### config.mk
export PLATFORM = asap7
export DESIGN_NAME = decode_stage_flat
export DESIGN_NICKNAME = d
export VERILOG_FILES = /design/src/rtl/params.sv /design/src/rtl/decode_stage_if.sv /design/src/rtl/decode_stage.sv /design/src/flat_wrapper.sv
export SDC_FILE = /design/constraint.sdc
export NUM_CORES = 1
export LEC_CHECK = 0
export ABC_AREA = 0
export BUFFER_PORTS_ARGS = -buffer_cell BUFx3_ASAP7_75t_R
export CELL_PAD_IN_SITES_DETAIL_PLACEMENT = 0
export CELL_PAD_IN_SITES_GLOBAL_PLACEMENT = 1
export CORE_ASPECT_RATIO = 1.5
export CORE_MARGIN = 1
export CORE_UTILIZATION = 39
export CORNER = TC
export DETAILED_ROUTE_END_ITERATION = 8
export GPL_ROUTABILITY_DRIVEN = 0
export HOLD_SLACK_MARGIN = 8.0
export PLACE_DENSITY_LB_ADDON = 0.1
export SLEW_MARGIN = 20
export SYNTH_ARGS = -nofsm -noshare
export SYNTH_HDL_FRONTEND = slang
export SYNTH_SLANG_ARGS = --single-unit
### constraint.sdc
# times in ps, capacitances in fF
create_clock -name clk -period 320 [get_ports clk]
set_clock_uncertainty 20 [all_clocks]
set_input_delay 16 -clock clk [delete_from_list [all_inputs] [get_ports clk]]
set_output_delay 16 -clock clk [all_outputs]
set_load 0.5 [all_outputs]
### src/rtl/params.sv
// Core-wide parameters and the ALU operation encoding shared by decode and execute.
package params_pkg;

  localparam int WORD_SIZE = 32;

  typedef enum logic [3:0] {
    ALU_ADD  = 4'd0,
    ALU_SUB  = 4'd1,
    ALU_SLL  = 4'd2,
    ALU_SLT  = 4'd3,
    ALU_SLTU = 4'd4,
    ALU_XOR  = 4'd5,
    ALU_SRL  = 4'd6,
    ALU_SRA  = 4'd7,
    ALU_OR   = 4'd8,
    ALU_AND  = 4'd9
  } alu_op_t;

endpackage

### src/rtl/decode_stage_if.sv
// Fetch-to-decode and decode-to-execute handshake bundle for decode_stage.
// The master modport is the surrounding pipeline; the slave modport is the decode stage.
interface decode_stage_if #(
  parameter int WORD_SIZE = params_pkg::WORD_SIZE
);

  logic                   flush;
  logic                   in_valid;
  logic                   in_ready;
  logic [31:0]            in_instr;
  logic [WORD_SIZE-1:0]   in_pc;

  logic                   out_valid;
  logic                   out_ready;
  params_pkg::alu_op_t    out_alu_op;
  logic [4:0]             out_rs1_addr;
  logic [4:0]             out_rs2_addr;
  logic [4:0]             out_rd_addr;
  logic                   out_rd_we;
  logic [WORD_SIZE-1:0]   out_imm;
  logic                   out_use_imm;
  logic                   out_use_pc;
  logic                   out_illegal;
  logic [WORD_SIZE-1:0]   out_pc;

  modport master (
    output flush, in_valid, in_instr, in_pc, out_ready,
    input  in_ready, out_valid, out_alu_op, out_rs1_addr, out_rs2_addr,
           out_rd_addr, out_rd_we, out_imm, out_use_imm, out_use_pc,
           out_illegal, out_pc
  );

  modport slave (
    input  flush, in_valid, in_instr, in_pc, out_ready,
    output in_ready, out_valid, out_alu_op, out_rs1_addr, out_rs2_addr,
           out_rd_addr, out_rd_we, out_imm, out_use_imm, out_use_pc,
           out_illegal, out_pc
  );

endinterface

### src/rtl/decode_stage.sv
// RV32I decode stage for OP, OP-IMM, LUI and AUIPC with a registered valid/ready output.
// Define DECODE_SKID_BUF_EN to add a one-entry skid register that makes in_ready a pure flop.
module decode_stage #(
  parameter int WORD_SIZE = params_pkg::WORD_SIZE
) (
  input  logic           clk,
  input  logic           rst,
  decode_stage_if.slave  bus
);

  import params_pkg::*;

  localparam logic [6:0] OPC_OP     = 7'b0110011;
  localparam logic [6:0] OPC_OP_IMM = 7'b0010011;
  localparam logic [6:0] OPC_LUI    = 7'b0110111;
  localparam logic [6:0] OPC_AUIPC  = 7'b0010111;
  localparam logic [6:0] F7_BASE    = 7'b0000000;
  localparam logic [6:0] F7_ALT     = 7'b0100000;

  typedef struct packed {
    alu_op_t                alu_op;
    logic [4:0]             rs1;
    logic [4:0]             rs2;
    logic [4:0]             rd;
    logic                   rd_we;
    logic [WORD_SIZE-1:0]   imm;
    logic                   use_imm;
    logic                   use_pc;
    logic                   illegal;
    logic [WORD_SIZE-1:0]   pc;
  } dec_t;

  function automatic dec_t reset_value();
    dec_t r;
    r        = '0;
    r.alu_op = ALU_ADD;
    return r;
  endfunction

  logic [6:0]  opcode;
  logic [2:0]  funct3;
  logic [6:0]  funct7;
  alu_op_t     base_op;
  alu_op_t     op_sel;
  logic        legal;
  logic        use_imm;
  logic        use_pc;
  logic        rs1_zero;
  logic [31:0] imm32;
  dec_t        dec;
  dec_t        out_reg;
  logic        out_valid;
  logic        accept;

  // Combinational decode of the offered instruction word.
  always_comb begin
    opcode   = bus.in_instr[6:0];
    funct3   = bus.in_instr[14:12];
    funct7   = bus.in_instr[31:25];
    op_sel   = ALU_ADD;
    legal    = 1'b0;
    use_imm  = 1'b0;
    use_pc   = 1'b0;
    rs1_zero = 1'b0;
    imm32    = 32'd0;

    case (funct3)
      3'b000:  base_op = ALU_ADD;
      3'b001:  base_op = ALU_SLL;
      3'b010:  base_op = ALU_SLT;
      3'b011:  base_op = ALU_SLTU;
      3'b100:  base_op = ALU_XOR;
      3'b101:  base_op = ALU_SRL;
      3'b110:  base_op = ALU_OR;
      3'b111:  base_op = ALU_AND;
      default: base_op = ALU_ADD;
    endcase

    case (opcode)
      OPC_OP: begin
        if (funct7 == F7_BASE) begin
          legal  = 1'b1;
          op_sel = base_op;
        end else if ((funct7 == F7_ALT) && (funct3 == 3'b000)) begin
          legal  = 1'b1;
          op_sel = ALU_SUB;
        end else if ((funct7 == F7_ALT) && (funct3 == 3'b101)) begin
          legal  = 1'b1;
          op_sel = ALU_SRA;
        end else begin
          legal  = 1'b0;
          op_sel = ALU_ADD;
        end
      end
      OPC_OP_IMM: begin
        use_imm = 1'b1;
        // Shift-immediates carry a shamt and reuse funct7 as a qualifier.
        if (funct3 == 3'b001) begin
          legal  = (funct7 == F7_BASE);
          op_sel = ALU_SLL;
          imm32  = {27'd0, bus.in_instr[24:20]};
        end else if (funct3 == 3'b101) begin
          if (funct7 == F7_BASE) begin
            legal  = 1'b1;
            op_sel = ALU_SRL;
          end else if (funct7 == F7_ALT) begin
            legal  = 1'b1;
            op_sel = ALU_SRA;
          end else begin
            legal  = 1'b0;
            op_sel = ALU_ADD;
          end
          imm32 = {27'd0, bus.in_instr[24:20]};
        end else begin
          legal  = 1'b1;
          op_sel = base_op;
          imm32  = {{20{bus.in_instr[31]}}, bus.in_instr[31:20]};
        end
      end
      OPC_LUI: begin
        legal    = 1'b1;
        use_imm  = 1'b1;
        rs1_zero = 1'b1;
        imm32    = {bus.in_instr[31:12], 12'd0};
      end
      OPC_AUIPC: begin
        legal   = 1'b1;
        use_imm = 1'b1;
        use_pc  = 1'b1;
        imm32   = {bus.in_instr[31:12], 12'd0};
      end
      default: begin
        legal = 1'b0;
      end
    endcase

    dec         = reset_value();
    dec.rs1     = rs1_zero ? 5'd0 : bus.in_instr[19:15];
    dec.rs2     = bus.in_instr[24:20];
    dec.rd      = bus.in_instr[11:7];
    dec.pc      = bus.in_pc;
    dec.illegal = !legal;
    dec.rd_we   = legal && (bus.in_instr[11:7] != 5'd0);
    if (legal) begin
      dec.alu_op  = op_sel;
      dec.imm     = WORD_SIZE'($signed(imm32));
      dec.use_imm = use_imm;
      dec.use_pc  = use_pc;
    end else begin
      dec.alu_op  = ALU_ADD;
      dec.imm     = '0;
      dec.use_imm = 1'b0;
      dec.use_pc  = 1'b0;
    end
  end

`ifdef DECODE_SKID_BUF_EN

  dec_t skid_reg;
  logic skid_valid;
  logic in_ready_reg;
  logic load_out;

  assign bus.in_ready = in_ready_reg;
  assign accept       = bus.in_valid && in_ready_reg;
  assign load_out     = !out_valid || bus.out_ready;

  // Output register backed by one skid entry; in_ready mirrors the skid being empty.
  always_ff @(posedge clk) begin
    if (rst) begin
      out_valid    <= 1'b0;
      out_reg      <= reset_value();
      skid_valid   <= 1'b0;
      skid_reg     <= reset_value();
      in_ready_reg <= 1'b1;
    end else if (bus.flush) begin
      out_valid    <= 1'b0;
      skid_valid   <= 1'b0;
      in_ready_reg <= 1'b1;
    end else if (load_out) begin
      if (skid_valid) begin
        out_reg      <= skid_reg;
        out_valid    <= 1'b1;
        skid_valid   <= 1'b0;
        in_ready_reg <= 1'b1;
      end else if (accept) begin
        out_reg   <= dec;
        out_valid <= 1'b1;
      end else begin
        out_valid <= 1'b0;
      end
    end else if (accept) begin
      skid_reg     <= dec;
      skid_valid   <= 1'b1;
      in_ready_reg <= 1'b0;
    end
  end

`else

  assign bus.in_ready = !out_valid || bus.out_ready;
  assign accept       = bus.in_valid && bus.in_ready;

  // Single output register; a new word loads whenever the slot is free or draining.
  always_ff @(posedge clk) begin
    if (rst) begin
      out_valid <= 1'b0;
      out_reg   <= reset_value();
    end else if (bus.flush) begin
      out_valid <= 1'b0;
    end else if (accept) begin
      out_valid <= 1'b1;
      out_reg   <= dec;
    end else if (bus.out_ready) begin
      out_valid <= 1'b0;
    end
  end

`endif

  assign bus.out_valid    = out_valid;
  assign bus.out_alu_op   = out_reg.alu_op;
  assign bus.out_rs1_addr = out_reg.rs1;
  assign bus.out_rs2_addr = out_reg.rs2;
  assign bus.out_rd_addr  = out_reg.rd;
  assign bus.out_rd_we    = out_reg.rd_we;
  assign bus.out_imm      = out_reg.imm;
  assign bus.out_use_imm  = out_reg.use_imm;
  assign bus.out_use_pc   = out_reg.use_pc;
  assign bus.out_illegal  = out_reg.illegal;
  assign bus.out_pc       = out_reg.pc;

endmodule

### src/flat_wrapper.sv
// flat-port wrapper written by rule: the top's interface ports become plain ports
module decode_stage_flat import params_pkg::*;
#(
  parameter int WORD_SIZE = params_pkg::WORD_SIZE
)
  (clk, rst, bus_flush, bus_in_valid, bus_in_instr, bus_in_pc, bus_out_ready, bus_in_ready, bus_out_valid, bus_out_alu_op, bus_out_rs1_addr, bus_out_rs2_addr, bus_out_rd_addr, bus_out_rd_we, bus_out_imm, bus_out_use_imm, bus_out_use_pc, bus_out_illegal, bus_out_pc);
  decode_stage_if #(.WORD_SIZE(WORD_SIZE)) bus_i ();
  input  logic clk;
  input  logic rst;
  input wire logic [$bits(bus_i.flush)-1:0] bus_flush;
  input wire logic [$bits(bus_i.in_valid)-1:0] bus_in_valid;
  input wire logic [$bits(bus_i.in_instr)-1:0] bus_in_instr;
  input wire logic [$bits(bus_i.in_pc)-1:0] bus_in_pc;
  input wire logic [$bits(bus_i.out_ready)-1:0] bus_out_ready;
  output wire logic [$bits(bus_i.in_ready)-1:0] bus_in_ready;
  output wire logic [$bits(bus_i.out_valid)-1:0] bus_out_valid;
  output wire logic [$bits(bus_i.out_alu_op)-1:0] bus_out_alu_op;
  output wire logic [$bits(bus_i.out_rs1_addr)-1:0] bus_out_rs1_addr;
  output wire logic [$bits(bus_i.out_rs2_addr)-1:0] bus_out_rs2_addr;
  output wire logic [$bits(bus_i.out_rd_addr)-1:0] bus_out_rd_addr;
  output wire logic [$bits(bus_i.out_rd_we)-1:0] bus_out_rd_we;
  output wire logic [$bits(bus_i.out_imm)-1:0] bus_out_imm;
  output wire logic [$bits(bus_i.out_use_imm)-1:0] bus_out_use_imm;
  output wire logic [$bits(bus_i.out_use_pc)-1:0] bus_out_use_pc;
  output wire logic [$bits(bus_i.out_illegal)-1:0] bus_out_illegal;
  output wire logic [$bits(bus_i.out_pc)-1:0] bus_out_pc;
  assign bus_i.flush = bus_flush;
  assign bus_i.in_valid = bus_in_valid;
  assign bus_i.in_instr = bus_in_instr;
  assign bus_i.in_pc = bus_in_pc;
  assign bus_i.out_ready = bus_out_ready;
  assign bus_in_ready = bus_i.in_ready;
  assign bus_out_valid = bus_i.out_valid;
  assign bus_out_alu_op = bus_i.out_alu_op;
  assign bus_out_rs1_addr = bus_i.out_rs1_addr;
  assign bus_out_rs2_addr = bus_i.out_rs2_addr;
  assign bus_out_rd_addr = bus_i.out_rd_addr;
  assign bus_out_rd_we = bus_i.out_rd_we;
  assign bus_out_imm = bus_i.out_imm;
  assign bus_out_use_imm = bus_i.out_use_imm;
  assign bus_out_use_pc = bus_i.out_use_pc;
  assign bus_out_illegal = bus_i.out_illegal;
  assign bus_out_pc = bus_i.out_pc;
  decode_stage #(.WORD_SIZE(WORD_SIZE)) u_core (.clk(clk), .rst(rst), .bus(bus_i));
endmodule
### asap7_excerpts/config.mk
# From asap7/config.mk (excerpt)
# A value set with ?= is a default, which the design's own settings replace.
export DONT_USE_CELLS          = *x1p*_ASAP7* *xp*_ASAP7*
export DONT_USE_CELLS          += SDF* ICG*
export PLACE_DENSITY ?= 0.60
export MIN_ROUTING_LAYER       ?= M2
export MIN_CLK_ROUTING_LAYER   ?= M4
export MAX_ROUTING_LAYER       ?= M7
### asap7_excerpts/tech.lef
# From asap7/lef/asap7_tech_1x_201209.lef (excerpt)
LAYER M2
  TYPE ROUTING ;
  DIRECTION HORIZONTAL ;
  WIDTH 0.018 ;
  PITCH 0.045 0.036 ;
END M2
LAYER M3
  TYPE ROUTING ;
  DIRECTION VERTICAL ;
  PITCH 0.036 ;
  WIDTH 0.018 ;
END M3
LAYER M4
  TYPE ROUTING ;
  DIRECTION HORIZONTAL ;
  PITCH 0.048 ;
  WIDTH 0.024 ;
END M4
LAYER M5
  TYPE ROUTING ;
  DIRECTION VERTICAL ;
  PITCH 0.048 ;
  WIDTH 0.024 ;
END M5
LAYER M6
  TYPE ROUTING ;
  DIRECTION HORIZONTAL ;
  PITCH 0.064 ;
  WIDTH 0.032 ;
END M6
LAYER M7
  TYPE ROUTING ;
  DIRECTION VERTICAL ;
  PITCH 0.064 ;
  WIDTH 0.032 ;
  TYPE ROUTING ;
  DIRECTION VERTICAL ;
END M7
# From asap7/lef/asap7sc7p5t_28_R_1x_220121a.lef (excerpt)
SITE asap7sc7p5t
  CLASS CORE ;
  SIZE 0.054 BY 0.270 ;
END asap7sc7p5t
### asap7_excerpts/setRC.tcl
# From asap7/setRC.tcl (excerpt)
# Resistance in kohm and capacitance in fF, per um of wire. Final timing uses extracted values instead.
set_layer_rc -layer M2 -resistance 4.62311E-02 -capacitance 1.84542E-01
set_layer_rc -layer M3 -resistance 3.63251E-02 -capacitance 1.53955E-01
set_layer_rc -layer M4 -resistance 2.03083E-02 -capacitance 1.89434E-01
set_layer_rc -layer M5 -resistance 1.93005E-02 -capacitance 1.71593E-01
set_layer_rc -layer M6 -resistance 1.18619E-02 -capacitance 1.76146E-01
set_layer_rc -layer M7 -resistance 1.25311E-02 -capacitance 1.47030E-01
set_wire_rc -signal -resistance 3.23151E-02 -capacitance 1.73323E-01
set_wire_rc -clock -resistance 5.13971E-02 -capacitance 1.44549E-01
### asap7_excerpts/cells.lib
/* An excerpt, not the whole library; the values are those that the flow read. Cells: for some kinds
   of gate, the type with the most instances after synthesis of run 1. Some cells of the worst setup
   path after synthesis of run 1 are included. Delay tables are given for some arcs of that path.
   Where several tables fit an arc's edges, the slowest sets its delay; tables that set no delay on
   this path are left out. Further tables are examples, with their first few index points only. All
   files have the units and conditions of the first. Other cells, attributes and tables are omitted.
   */
/* asap7/lib/NLDM/asap7sc7p5t_INVBUF_RVT_TT_nldm_220122.lib.gz */
library (asap7sc7p5t_INVBUF_RVT_TT_nldm_211120) {
  delay_model : table_lookup;
  capacitive_load_unit (1,ff);
  leakage_power_unit : "1pW";
  time_unit : "1ps";
  voltage_unit : "1V";
  nom_temperature : 25;
  nom_voltage : 0.7;
  operating_conditions (PVT_0P7V_25C) {
    process : 1;
    temperature : 25;
    voltage : 0.7;
  }
  lu_table_template (delay_template_7x7_x1) {
    variable_1 : input_net_transition;
    variable_2 : total_output_net_capacitance;
  }
  cell (BUFx2_ASAP7_75t_R) {
    area : 0.0729;
    pin (Y) {
      direction : output;
      function : "A";
      max_capacitance : 92.16;
      timing () {
        related_pin : "A";
        timing_sense : positive_unate;
        timing_type : combinational;
        cell_fall (delay_template_7x7_x1) {
          index_1 ("5, 10, 20, 40, 80, 160, 320");
          index_2 ("1.44, 2.88, 5.76, 11.52, 23.04, 46.08, 92.16");
          values ( \
            "18.469, 21.5177, 26.7805, 36.4587, 55.2937, 92.8053, 167.651", \
            "20.1543, 23.2247, 28.4881, 38.1668, 57.0363, 94.5265, 169.396", \
            "23.8343, 26.8191, 32.0155, 41.7962, 60.6564, 98.2173, 173.081", \
            "30.2713, 33.4216, 38.7057, 48.4234, 67.1997, 104.667, 179.54", \
            "39.1506, 42.5447, 48.1008, 57.9234, 76.8625, 114.324, 189.127", \
            "51.4428, 55.2048, 61.1634, 71.2342, 90.1515, 127.804, 202.553", \
            "67.8243, 72.1925, 78.8022, 89.4095, 108.375, 145.638, 220.33" \
          );
        }
      }
    }
    pin (A) {
      direction : input;
      capacitance : 0.534279;
      rise_capacitance : 0.534279;
      fall_capacitance : 0.53423;
    }
  }
  cell (INVx1_ASAP7_75t_R) {
    area : 0.04374;
    leakage_power () {
      value : 51.1588;
    }
    pin (Y) {
      direction : output;
      function : "!A";
      max_capacitance : 46.08;
    }
    pin (A) {
      direction : input;
      capacitance : 0.619928;
      rise_capacitance : 0.619928;
      fall_capacitance : 0.619647;
    }
  }
}
/* asap7/lib/NLDM/asap7sc7p5t_OA_RVT_TT_nldm_211120.lib.gz */
library (asap7sc7p5t_OA_RVT_TT_nldm_211120) {
  lu_table_template (delay_template_7x7_x1) {
    variable_1 : input_net_transition;
    variable_2 : total_output_net_capacitance;
  }
  cell (OA211x2_ASAP7_75t_R) {
    area : 0.11664;
    leakage_power () {
      value : 158.446;
    }
    pin (Y) {
      direction : output;
      function : "(A1 * B * C) + (A2 * B * C)";
      max_capacitance : 92.16;
      timing () {
        related_pin : "B";
        timing_sense : positive_unate;
        timing_type : combinational;
        when : "(A1 * A2 * C)";
        cell_fall (delay_template_7x7_x1) {
          index_1 ("5, 10, 20, 40, 80, 160, 320");
          index_2 ("1.44, 2.88, 5.76, 11.52, 23.04, 46.08, 92.16");
          values ( \
            "35.09, 39.0991, 45.5272, 56.2338, 75.6081, 113.393, 188.486", \
            "36.8354, 40.8781, 47.2683, 57.9714, 77.4708, 115.231, 190.341", \
            "40.1358, 44.159, 50.5925, 61.3056, 80.8182, 118.601, 193.693", \
            "47.7278, 51.6978, 58.1822, 68.9126, 88.4301, 126.244, 201.343", \
            "61.6576, 65.7377, 72.195, 82.9658, 102.491, 140.269, 215.308", \
            "82.877, 87.5061, 94.5731, 105.796, 125.486, 163.275, 238.28", \
            "113.474, 118.779, 126.622, 138.773, 158.961, 196.839, 271.905" \
          );
        }
      }
    }
    pin (A1) {
      direction : input;
      capacitance : 0.488092;
      rise_capacitance : 0.483123;
      fall_capacitance : 0.488092;
    }
    pin (A2) {
      direction : input;
      capacitance : 0.516908;
      rise_capacitance : 0.516651;
      fall_capacitance : 0.516908;
    }
    pin (B) {
      direction : input;
      capacitance : 0.393812;
      rise_capacitance : 0.393812;
      fall_capacitance : 0.387549;
    }
    pin (C) {
      direction : input;
      capacitance : 0.404454;
      rise_capacitance : 0.404454;
      fall_capacitance : 0.395856;
    }
  }
}
/* asap7/lib/NLDM/asap7sc7p5t_SEQ_RVT_TT_nldm_220123.lib */
library (asap7sc7p5t_SEQ_RVT_TT_nldm_220123) {
  power_lut_template (passive_power_template_7x1) {
    variable_1 : input_transition_time;
  }
  cell (DFFHQNx1_ASAP7_75t_R) {
    area : 0.2916;
    leakage_power () {
      value : 229.737;
    }
    pin (QN) {
      direction : output;
      function : "IQN";
      max_capacitance : 46.08;
    }
    pin (CLK) {
      direction : input;
      capacitance : 0.474736;
      rise_capacitance : 0.474467;
      fall_capacitance : 0.474736;
      internal_power () {
        when : "(!D * !QN)";
        fall_power (passive_power_template_7x1) {
          index_1 ("5, 10, 20");
          values ( \
            "0.573837, 0.570405, 0.564506" \
          );
        }
      }
    }
    pin (D) {
      direction : input;
      capacitance : 0.558822;
      rise_capacitance : 0.558822;
      fall_capacitance : 0.555706;
    }
    ff (IQN,IQNN) {
      clocked_on : "CLK";
      next_state : "!D";
    }
  }
}
/* asap7/lib/NLDM/asap7sc7p5t_SIMPLE_RVT_TT_nldm_211120.lib.gz */
library (asap7sc7p5t_SIMPLE_RVT_TT_nldm_211120) {
  lu_table_template (delay_template_7x7_x1) {
    variable_1 : input_net_transition;
    variable_2 : total_output_net_capacitance;
  }
  cell (OR3x1_ASAP7_75t_R) {
    area : 0.08748;
    pin (Y) {
      direction : output;
      function : "(A) + (B) + (C)";
      max_capacitance : 46.08;
      timing () {
        related_pin : "A";
        timing_sense : positive_unate;
        timing_type : combinational;
        cell_fall (delay_template_7x7_x1) {
          index_1 ("5, 10, 20, 40, 80, 160, 320");
          index_2 ("0.72, 1.44, 2.88, 5.76, 11.52, 23.04, 46.08");
          values ( \
            "25.7458, 29.3404, 35.2803, 45.5561, 64.7056, 102.143, 176.808", \
            "26.7856, 30.3813, 36.3023, 46.604, 65.7187, 103.179, 177.828", \
            "29.6559, 33.2429, 39.1567, 49.4658, 68.614, 106.062, 180.722", \
            "35.1281, 38.7962, 44.7739, 55.0552, 74.2353, 111.694, 186.353", \
            "43.2963, 47.0516, 53.1983, 63.8639, 83.2008, 120.714, 195.362", \
            "55.0486, 59.0514, 65.3853, 75.8466, 95.5756, 133.269, 208.129", \
            "72.1277, 76.5694, 83.3569, 94.335, 113.851, 151.605, 226.904" \
          );
        }
      }
    }
    pin (A) {
      direction : input;
      capacitance : 0.591509;
      rise_capacitance : 0.591509;
      fall_capacitance : 0.589412;
    }
    pin (B) {
      direction : input;
      capacitance : 0.553062;
      rise_capacitance : 0.541743;
      fall_capacitance : 0.553062;
    }
    pin (C) {
      direction : input;
      capacitance : 0.553348;
      rise_capacitance : 0.540973;
      fall_capacitance : 0.553348;
    }
  }
}
# After elaboration in Yosys (flattened, before gate mapping)
# Memory sizes are Yosys's and may differ from the RTL's.
# Index checks and enable logic that the tools add are counted.
# totals
ff_bits	88
word_cells	62
mem_count	1
rom_bits	32
# memory_table
memory	words	width	read_ports	rd_clocked_by_memory_dff	wr	line	source
(no name shown)	8	4	1	0	0	decode_stage.sv:67	case (funct3)
# classes
n_reduce_logical	15
bitwise	1
n_eq_ne	7
n_mux	27
# op_table
operator	count
$mux 32	2
$pmux 32 s2	1
$mux 34	1
$mux 4	6
$eq 7x6->1 const B	3
$eq 7x5->1 const B	2
$mux 1	12
$pmux 4 s2	1
$logic_not 7->1	1
$mux 3	2
$mux 5	1
$reduce_bool 5->1	1
$logic_and 1x1->1	4
$reduce_or 2->1	2
$eq 3x1->1 const B	1
$eq 3x3->1 const B	1
$logic_not 3->1	1
$pmux 1 s3	1
$reduce_or 3->1	1
$logic_not 1->1	2
$reduce_and 2->1	1
$reduce_bool 2->1	1
$logic_or 1x1->1	1
$not 1->1	1

# Depth between registers and ports, before layout
# Gate-level depths: netlist of run 1.
# logic_depth
depth_word	7
depth_mapped	7
depth_no_buf	5

# Worst setup path after synthesis of run 1
# No wires, ideal clock.
# synth_timing
path_kind	reg2reg
start	register u_core.out_valid (netlist: u_core.bus.out_valid)
end	register u_core.out_reg (netlist bit u_core.bus.out_use_imm)
stages_incl_launch_ff	7
path_buffers	2
slack_ps	61.4
arrival_time_ps	231.8
cell_sequence	DFFHQNx1 > NOR2x1 > OR3x1 > BUFx2 > BUFx2 > OR3x1 > OA211x2
# synth_via
elab_chain_cells	4
# synth_rtl
element	line	source
from (decl)	decode_stage.sv:52	logic out_valid;
from (signal assigned)	decode_stage.sv:207	out_valid <= 1'b0;
from (signal assigned)	decode_stage.sv:210	out_valid <= 1'b0;
from (signal assigned)	decode_stage.sv:212	out_valid <= 1'b1;
$logic_not 1->1	decode_stage.sv:201	assign bus.in_ready = !out_valid || bus.out_ready;
$logic_or 1x1->1	decode_stage.sv:201	
$logic_and 1x1->1	decode_stage.sv:202	assign accept = bus.in_valid && bus.in_ready;
$reduce_and 2->1 (no line)	n/a	
to (signal assigned)	decode_stage.sv:208	out_reg <= reset_value();
to (decl)	decode_stage.sv:51	dec_t out_reg;
# No other way between the ends.
# A chain may end at the register's enable or synchronous reset.

# Worst setup path after layout of run 1
# layout_timing
start	register u_core.out_valid (netlist: u_core.bus.out_valid)
end	register u_core.out_reg (netlist bit u_core.bus.out_rs1_addr[2])
# The elaborated chain is that of the path after synthesis.

# Cells and area after synthesis of run 1, for the excerpt's cell types
# synth_cell_usage
cell	count	total_area_um2
INVx1	101	4.418
DFFHQNx1	88	25.661
OA211x2	42	4.899
BUFx2	27	1.968
OR3x1	2	0.175
types not in the excerpt (28)	204	21.943
all cells	464	59.064

# Slew, load and delay along the worst setup path after synthesis of run 1
# No wires, ideal clock.
# synth_launch
path_kind	reg2reg
launch_clock_arrival_ps	0.0
# synth_arcs
cell	pins	edge_in_out	input_transition_ps	load_fF	arc_delay_ps
DFFHQNx1	CLK->QN	rise->rise	0.0	2.07	53.5
NOR2x1	A->Y	rise->fall	30.2	1.69	20.2
OR3x1	C->Y	fall->fall	21.3	0.53	30.5
BUFx2	A->Y	fall->fall	10.7	4.78	27.0
BUFx2	A->Y	fall->fall	20.5	7.72	35.5
OR3x1	A->Y	fall->fall	30.1	0.39	30.7
OA211x2	B->Y	fall->fall	10.1	0.56	34.4
# synth_capture
arrival_time_ps	231.8
t_required_ps	293.2
slack_ps	61.4

==> impl_metrics.ini, run 1 <==
[finish]
multi_input_area_um2 = 26.17
syn_to_final_growth_pct = 50.21
fill_cells = 825
finalNetCount = 850
fin_cells = 896
antenna_cells = 0
seq_area_um2 = 25.66
layout-drive-gt1-share_pct = 63.49

[sta]
tightest_slew_ps = 131.2
period_needed_ps = 308.3
post-route-period-util_pct = 96.34
slew_viol_final = 0
rsz0062_at_grt = false
relSlewSlack_pct = 59.01
finalHoldViolations = 0
timing.fmax_mhz = 3244
tns_ps = 0
setup_viol = 0

[detailed_routing]
drc = 0
drtAntennaViolNets = 0
firstDrtPassIters = 2
routedWlPerCell_um = 1.619
drtIter0Drc = 67
routed_wl_mm = 1.451
wl_m3_um = 719
dr_wl_m4_um = 97
viasPerCell = 5.758
vias = 5159
m2Wirelength_um = 561

[global_routing]
m3_usage_pct = 17.91
grt_max_degree = 47
use_m2_pct = 17.88
grt_usage_pct = 8.583
busiest_layer = M3
use_m4_pct = 2.885
grt_remaining_overflow = 0
first_global_vias = 5051
grt_pass1_wl_mm = 2.315

[power]
sw_frac_of_total_pct = 25.41
seqPwrFrac_pct = 48.3
power_density_mw_per_mm2 = 8079
p_sw_mw = 0.1822
peakVddDrop_mv = 3.458
p_comb_share_pct = 20.4
pwr-share-clk_pct = 31.4
internal_power_mw = 0.5346
leakage_nw = 90.00

[logic_synthesis]
yosysTopAreaCell = DFFHQNx1
synth.distinct_cells = 33
syn_inst = 464
ys_top_cells_by_area = DFFHQNx1 43%, OA211x2 8.3%, INVx1 7.5%
synth_seq_area_share_pct = 43.45
synth_fp_nets = 533
synth.top_cell.area_share_pct = 43.45
synth_warnings = 1
syn_avg_cell_area_um2 = 0.1273
ys_ff_latch = 88
syn-cell-area_um2 = 59.06

[clocking]
path_clk_slew_ps = 28
htreeDepth = 3
cts_tree = done
cts_root_buf = BUFx4
cts_buffers = 9
ctsLongestPathBuffers = 2
cts.sinks = 88
insertion_delay_ps = 65

[min_path]
hold_path.class = primary input to flop

[die]
design.core.area_um2 = 148.4
io-pin-count = 158
num_rows = 55
die_w_um = 12.05
die_h_um = 17.07
start_util_pct = 39.81
die_area_um2 = 205.7

[placement]
dp_hpwl_mm = 1.002
io_buffers = 157
dp_cells = 707

[worst_setup_path]
reg2reg_setup_slack_ps = 12
path_max_fanout = 46
endpoint_kind = flop
cp.required_ps = 354
critical_path_class = flop to flop
arrival_ps = 342
startpoint_type = flop

[job]
drv_cap = 0

[run_status]
status = complete, no violations
## metal layers
metal,up-vias,part of all wire [%]
M4,97,6.7
M3,261,50
M1,2146,-
M6,0,0
M7,-,0
M2,2653,39
M5,2,5.0
## final timing paths
kind,from,endpoint,cells past startpoint
worst min-delay path,bus_in_instr[12],u_core.bus.out_imm[12],6
worst max register to register,u_core.bus.out_valid,u_core.bus.out_rs1_addr[2],8
worst max-delay path,u_core.bus.out_valid,u_core.bus.out_rs1_addr[2],8
worst min register to register,u_core.bus.out_illegal,u_core.bus.out_illegal,1
## repair_timing
item,in CTS,in global routing
hold buffers,146,27
hold endpoints to repair,87,18
endpoints found under the setup margin,0,4
setup buffers,0,0
resized for setup,0,1
## cell families (layout without fill, tap and decap cells)
family / count (synthesis) / in the layout / synth area share, %
compound gates: 133 / 133 / 26.39
buf+inv: 133 / 455 / 12.24
simple gates: 107 / 107 / 17.11
flops: 88 / 88 / 43.45
xor+xnor: 3 / 3 / 0.8146
## power by group through the flow
stage               clock network, mW  logic [mW]  registers [mW]
global route                    0.237       0.154           0.347
CTS                             0.229       0.141           0.346
finish                          0.225       0.146           0.346
detailed placement                  0       0.112           0.360
global placement                    0       0.111           0.360
floorplan                           0      0.0636           0.359
## flip-flops by register name, summed over array words and instances, names as in the netlist
register                 cells
u_core.bus.out_use_imm       1
u_core.bus.out_imm          32
u_core.bus.out_valid         1
u_core.bus.out_illegal       1
u_core.bus.out_pc           32
u_core.bus.out_rd_addr       5
u_core.bus.out_alu_op        4
u_core.bus.out_rs1_addr      5
u_core.bus.out_rd_we         1
u_core.bus.out_rs2_addr      5
u_core.bus.out_use_pc        1
## Yosys cell counts
cell	number
OA22x2	10
DFFHQNx1	88
OR5x1	1
AOI211x1	2
AND5x2	2
NAND2x2	1
AND5x1	3
AO22x1	7
NOR2x1	8
XNOR2x2	2
BUFx3	2
OA211x2	42
OR2x2	38
AND2x2	24
BUFx6f	1
AO32x1	5
AO21x1	13
BUFx12f	2
OA21x2	21
AND4x1	2
OAI22x1	5
AND3x1	8
BUFx2	27
NAND2x1	13
AND4x2	1
OAI21x1	2
AND2x4	1
XOR2x2	1
INVx1	101
OR4x1	3
OR3x1	2
OA31x2	1
AOI21x1	25
## critical path, cell delays in order, from the launching register on
cell and delay (ps):
DFFHQNx1 63, OA211x2 48, BUFx10 42, NAND2x1 14
BUFx2 24, OAI22x1 14, BUFx2 22, AND2x2 19
BUFx2 17
## through the flow
step	setup slack (ps)	instance area, µm²	util [%]	total power, mW	hold WS (ps)
after floorplan	61.45	59.06	-	0.4228	15.40
after global placement	37.82	74.02	49.90	0.4710	33.42
after detailed placement	35.65	74.02	49.90	0.4715	33.10
after CTS	9.892	86.69	58.44	0.7157	-19.94
after global routing	3.209	88.72	59.80	0.7369	8.531
final	11.73	88.72	59.80	0.7168	10.64
## layout make-up
class / instances / share of cell area, %
repair buffers: 338 / 30.68
clock buffers: 12 / 1.841
multi-input cells: 243 / 29.50
clock inverters: 4 / 0.4437
well taps: 110 / 3.615
flip-flops and latches: 88 / 28.92
inverters: 101 / 4.996
## placed cells by master (no fill, tap or decap), drive strengths merged
| cell | Yosys | layout |
|---|---|---|
| AO22 | 7 | 7 |
| NAND2 | 14 | 14 |
| OA22 | 10 | 10 |
| OA31 | 1 | 1 |
| AOI21 | 25 | 25 |
| OA21 | 21 | 21 |
| OAI21 | 2 | 2 |
| XOR2 | 1 | 1 |
| OAI22 | 5 | 5 |
| DFFHQN | 88 | 88 |
| AND5 | 5 | 5 |
| NOR2 | 8 | 8 |
| AOI211 | 2 | 2 |
| OA211 | 42 | 42 |
| OR2 | 38 | 38 |
| AO21 | 13 | 13 |
| INV | 101 | 105 |
| XNOR2 | 2 | 2 |
| OR3 | 2 | 2 |
| OR5 | 1 | 1 |
| AND4 | 3 | 3 |
| AO32 | 5 | 5 |
| BUF | 32 | 350 |
| AND2 | 25 | 25 |
| AND3 | 8 | 8 |
| OR4 | 3 | 3 |
(Power assumes the default switching activity.)
==> run 2: changes to the inputs <==
--- a/config.mk
+++ b/config.mk
@@ -10,13 +10,14 @@
 export CELL_PAD_IN_SITES_DETAIL_PLACEMENT = 0
 export CELL_PAD_IN_SITES_GLOBAL_PLACEMENT = 1
 export CORE_ASPECT_RATIO = 1.5
-export CORE_MARGIN = 1
+export CORE_MARGIN = 1.5
 export CORE_UTILIZATION = 39
 export CORNER = TC
 export DETAILED_ROUTE_END_ITERATION = 8
 export GPL_ROUTABILITY_DRIVEN = 0
 export HOLD_SLACK_MARGIN = 8.0
 export PLACE_DENSITY_LB_ADDON = 0.1
+export RECOVER_POWER = 100
 export SLEW_MARGIN = 20
 export SYNTH_ARGS = -nofsm -noshare
 export SYNTH_HDL_FRONTEND = slang
==> run 2 against run 1 <==
Net effect:
- via count is 1.2% higher
- global-route usage is 0.74 points lower
- wire length is 6.7% higher
- non-clock buffer count is 3 lower
- fmax is 0.82% higher
- sequential cell count stayed put
- power is 7.3% lower
- die area is 15% higher
- clock-buffer cell count is 1 lower
- first-iteration DRC count is 31% higher
- design area is 2.3% lower
- utilization is 1.4 points lower
==> impl_metrics.ini, run 2 (synthesized netlist as in run 1, its figures left out) <==
[run_status]
status = complete, no violations

[power]
internal_power_mw = 0.4940
seqPwrFrac_pct = 52.1
sw_frac_of_total_pct = 25.65
peakVddDrop_mv = 2.428
pwr-share-clk_pct = 26.9
p_sw_mw = 0.1705
leakage_nw = 83.94
p_comb_share_pct = 21.0
power_density_mw_per_mm2 = 7670

[placement]
io_buffers = 157
placed_area_um2 = 73.88
dp_hpwl_mm = 1.055
pre_cts_ws_ps = 47.43
dp_cells = 704

[die]
design.core.area_um2 = 148.4
num_rows = 55
die_area_um2 = 235.8
die_w_um = 13.05
io-pin-count = 158
die_h_um = 18.07
start_util_pct = 39.81

[global_routing]
grt_pass1_wl_mm = 2.382
grt_usage_pct = 7.843
grt_remaining_overflow = 0
first_global_vias = 4980
grt_max_degree = 83

[worst_setup_path]
crit_top_cell = BUFx2
rr_startpoint = u_core.bus.out_valid
startpoint_type = flop
reg2reg_setup_slack_ps = 14
slowest_stage = DFFHQNx1
reg2reg_to = u_core.bus.out_rs1_addr[4]
critical_path_class = flop to flop
rr_worst_depth = 8
endpoint_kind = flop
path_max_fanout = 82
cp_cell_sequence = OA211x2 > BUFx12f > NAND2x1 > BUFx2 > OAI22x1 > BUFx2 > AND2x2 > BUFx2
cpPeakStageDelay_ps = 63
crit_family = buffers and inverters
cp.buffers_inverters = 4
arrival_ps = 340
cp.required_ps = 354

[clocking]
cts_root_buf = BUFx4
cts.sinks = 88
path_clk_slew_ps = 26
ctsLongestPathBuffers = 2
cts_tree = done
htreeDepth = 3
insertion_delay_ps = 64
cts_buffers = 9
cts_setup_buffers = 0

[min_path]
hold_depth = 5
hold_start = bus_in_instr[14]
holdPathEnd = u_core.bus.out_alu_op[2]
hold_path.class = primary input to flop

[detailed_routing]
drtIter0Drc = 88
drc = 0
routed_wl_mm = 1.548
firstDrtPassIters = 4
routedWlPerCell_um = 1.737
vias = 5220
viasPerCell = 5.859
drtAntennaViolNets = 0

[finish]
finalNetCount = 847
layout-drive-gt1-share_pct = 63.38
seq_area_um2 = 25.66
layout_commonest_cell = BUFx2
design_area_um2 = 86.65
fin_cells = 891
final_cell_mix = 264 x BUFx2, 100 x INVx1, 88 x DFFHQNx1
multi_input_area_um2 = 26.23
syn_to_final_growth_pct = 46.70
fill_cells = 877
antenna_cells = 0

[sta]
post-route-period-util_pct = 95.55
timing.fmax_mhz = 3271
finalHoldViolations = 0
tightest_slew_ps = 145.4
slew_viol_final = 0
period_needed_ps = 305.8
relSlewSlack_pct = 54.57
fin_ws_ps = 14.24
setup_viol = 0

[job]
drv_cap = 0
## run 2: stage by stage
stage	hold WS [ps]	utilization [%]	TNS, ps	power [mW]
3_3_place_gp	32.71	49.80	0	0.4715
2_1_floorplan	15.40	-	0	0.4228
6_report	12.76	58.41	0	0.6646
4_1_cts	-17.90	57.88	0	0.6682
3_5_place_dp	33.10	49.80	0	0.4718
5_1_grt	10.37	58.41	-0.01910	0.6856
## run 2: worst register-to-register path, stage delays in order, from the launching register on
cell      delay [ps]
DFFHQNx1          63
OA211x2           40
BUFx12f           32
NAND2x1           42
BUFx2             26
OAI22x1           14
BUFx2             24
AND2x2            18
BUFx2             17
## run 2: cell type report
cell class                 count  share of cell area (%)
timing repair buffer         335                   29.67
inverter                     101                   5.115
multi-input combinational    243                   30.27
sequential                    88                   29.61
tap                          110                   3.702
clock buffer                  11                   1.380
clock inverter                 3                  0.2524
## run 2: repair_timing
item,in CTS,in global routing
endpoints found under the setup margin,0,2
gates resized for setup,0,2
endpoints found under the hold margin,87,18
hold buffers,145,28
## run 2: power by group through the flow
stage | clock (mW) | sequential, mW | combinational [mW]
finish | 0.179 | 0.346 | 0.140
global route | 0.192 | 0.347 | 0.147
CTS | 0.182 | 0.346 | 0.140
detailed placement | 0 | 0.360 | 0.112
global placement | 0 | 0.360 | 0.112
floorplan | 0 | 0.359 | 0.0636
## run 2: routing by layer
| layer | GRT usage, % | wire length (µm) |
|---|---|---|
| M2 | 16.43 | 583 |
| M3 | 15.90 | 756 |
| M4 | 2.434 | 115 |
| M5 | 3.521 | 91 |
| M6 | 0 | 0 |
| M7 | 0 | 0 |
## run 2: worst max path at each step
| stage | start | end | slack, ps | cells after the start |
|---|---|---|---|---|
| final | u_core.bus.out_valid | u_core.bus.out_rs1_addr[4] | 14 | 8 |
| after global routing | u_core.bus.out_valid | u_core.bus.out_rs1_addr[3] | -0.02 | 8 |
| after CTS | u_core.bus.out_valid | u_core.bus.out_rs1_addr[3] | 13 | 8 |
| after detailed placement | bus_in_instr[1] | u_core.bus.out_imm[17] | 47 | 6 |
| after global placement | bus_in_instr[1] | u_core.bus.out_imm[16] | 51 | 6 |
| after floorplan | u_core.bus.out_valid | u_core.bus.out_use_imm | 61 | 6 |
==> run 3: changes to the inputs <==
--- a/config.mk
+++ b/config.mk
@@ -16,7 +16,7 @@
 export DETAILED_ROUTE_END_ITERATION = 8
 export GPL_ROUTABILITY_DRIVEN = 0
 export HOLD_SLACK_MARGIN = 8.0
-export PLACE_DENSITY_LB_ADDON = 0.1
+export PLACE_DENSITY = 0.78
 export RECOVER_POWER = 100
 export SLEW_MARGIN = 20
 export SYNTH_ARGS = -nofsm -noshare
==> run 3 against run 2 <==
Net effect:
- clock-buffer cell count increased by 2
- critical path depth is the same
- via count rose by 0.52%
- critical path type unchanged
- hold slack worse by 1.5 ps
- global-route usage rose by 0.22 points
- critical endpoint is now u_core.bus.out_rs1_addr[3]
==> impl_metrics.ini, run 3 (synthesized netlist as in run 1, its figures left out) <==
[run_status]
status = complete, no violations

[power]
power_density_mw_per_mm2 = 8118
p_sw_mw = 0.1771
leakage_nw = 84.40
pwr-share-clk_pct = 31.2
seqPwrFrac_pct = 49.1
p_comb_share_pct = 19.7
peakVddDrop_mv = 3.548
sw_frac_of_total_pct = 25.13
internal_power_mw = 0.5275
p_total_mw = 0.7047

[worst_setup_path]
crit_family = buffers and inverters
startpoint_type = flop
path_max_fanout = 44
cp.required_ps = 353
cp.buffers_inverters = 4
slowest_stage = DFFHQNx1
critical_path_class = flop to flop
arrival_ps = 340
endpoint_kind = flop
cp_cell_sequence = OA211x2 > BUFx6f > NAND2x1 > BUFx2 > OAI22x1 > BUFx2 > AND2x2 > BUFx2
cpPeakStageDelay_ps = 64
crit_top_cell = BUFx2

[placement]
dp_hpwl_mm = 1.106
io_buffers = 157
dp_cells = 704

[job]
drv_cap = 0

[clocking]
insertion_delay_ps = 65
cts_tree = done
ctsLongestPathBuffers = 2
htreeDepth = 3
path_clk_slew_ps = 28
cts.sinks = 88
cts_buffers = 9
cts_root_buf = BUFx4
ctsResizeCount = 0

[detailed_routing]
viasPerCell = 5.902
drtIter0Drc = 74
firstDrtPassIters = 4
routedWlPerCell_um = 1.829
drtAntennaViolNets = 0
m2Wirelength_um = 584
vias = 5247
wl_m3_um = 821
dr_wl_m4_um = 124
drc = 0
routed_wl_mm = 1.626

[sta]
tightest_slew_ps = 174.7
tns_ps = 0
slew_viol_final = 0
relSlewSlack_pct = 45.40
post-route-period-util_pct = 95.68
hold_slack_ps = 11.29
timing.fmax_mhz = 3266
setup_viol = 0
period_needed_ps = 306.2
finalHoldViolations = 0
rsz0062_at_grt = false

[finish]
layout_commonest_cell = BUFx2
layout-drive-gt1-share_pct = 62.90
syn_to_final_growth_pct = 46.97
final_core_util_pct = 58.52
antenna_cells = 0
final_cell_mix = 261 x BUFx2, 101 x INVx1, 88 x DFFHQNx1
fin_cells = 889
finalNetCount = 843

[global_routing]
grt_max_degree = 73
grt_usage_pct = 8.062
grt_remaining_overflow = 0
first_global_vias = 5204
grt_pass1_wl_mm = 2.464

[die]
design.core.area_um2 = 148.4
num_rows = 55
die_w_um = 13.05
die_h_um = 18.07
io-pin-count = 158
start_util_pct = 39.81
die_area_um2 = 235.8

[min_path]
hold_path.class = primary input to flop
-- run 3: changes by cell type in the layout (fill, tap and decap cells not counted), sizes merged --
cell	before	now
BUF	346	344
-- run 3: path summary, 6_finish.rpt --
path / start / end / slack (ps) / depth (start not counted)
setup / recovery: u_core.bus.out_valid / u_core.bus.out_rs1_addr[3] / 14 / 8
hold / removal: bus_in_instr[12] / u_core.bus.out_imm[12] / 11 / 6
setup reg to reg: u_core.bus.out_valid / u_core.bus.out_rs1_addr[3] / 14 / 8
hold reg to reg: u_core.bus.out_illegal / u_core.bus.out_illegal / 39 / 1
-- run 3: per-stage QoR --
stage / setup slack, ps / instance area, µm²
global placement: 51.34 / 73.88
CTS: 28.04 / 86.40
detailed placement: 49.90 / 73.88
floorplan: 61.45 / 59.06
global route: 11.38 / 86.81
finish: 13.81 / 86.81
-- run 3: layout make-up --
type                            count  area, µm²
Clock inverter                      3     0.2479
Sequential cell                    88      25.66
Fill cell                         852      61.54
Multi-Input combinational cell    243      26.16
Tap cell                          110      3.208
Inverter                          101      4.418
Timing Repair Buffer              331      25.41
Clock buffer                       13      1.706
-- run 3: power by group through the flow --
stage | sequential [mW] | clock (mW) | combinational, mW
6_report | 0.346 | 0.220 | 0.139
5_1_grt | 0.347 | 0.232 | 0.146
4_1_cts | 0.346 | 0.222 | 0.139
3_5_place_dp | 0.360 | 0 | 0.112
3_3_place_gp | 0.360 | 0 | 0.112
2_1_floorplan | 0.359 | 0 | 0.0636
-- run 3: metal layers --
layer,vias to the layer above,share of wire [%],GRT usage (%)
M4,96,7.6,2.211
M6,0,0,0
M5,0,5.9,3.197
M2,2731,36,16.13
M3,288,50,17.49
M7,-,0,0
M1,2132,-,-
-- run 3: timing repair --
| item | in CTS | in global routing |
|---|---|---|
| hold endpoints to repair | 87 | 15 |
| endpoints found under the setup margin | 0 | 0 |
| setup buffers | 0 | 0 |
| hold buffers | 145 | 24 |
-- run 3: tightest hold or removal path, stage by stage --
cell and delay, ps:
BUFx2 15, BUFx3 22, INVx1 11, OA21x2 21
AO21x1 16, AOI21x1 9
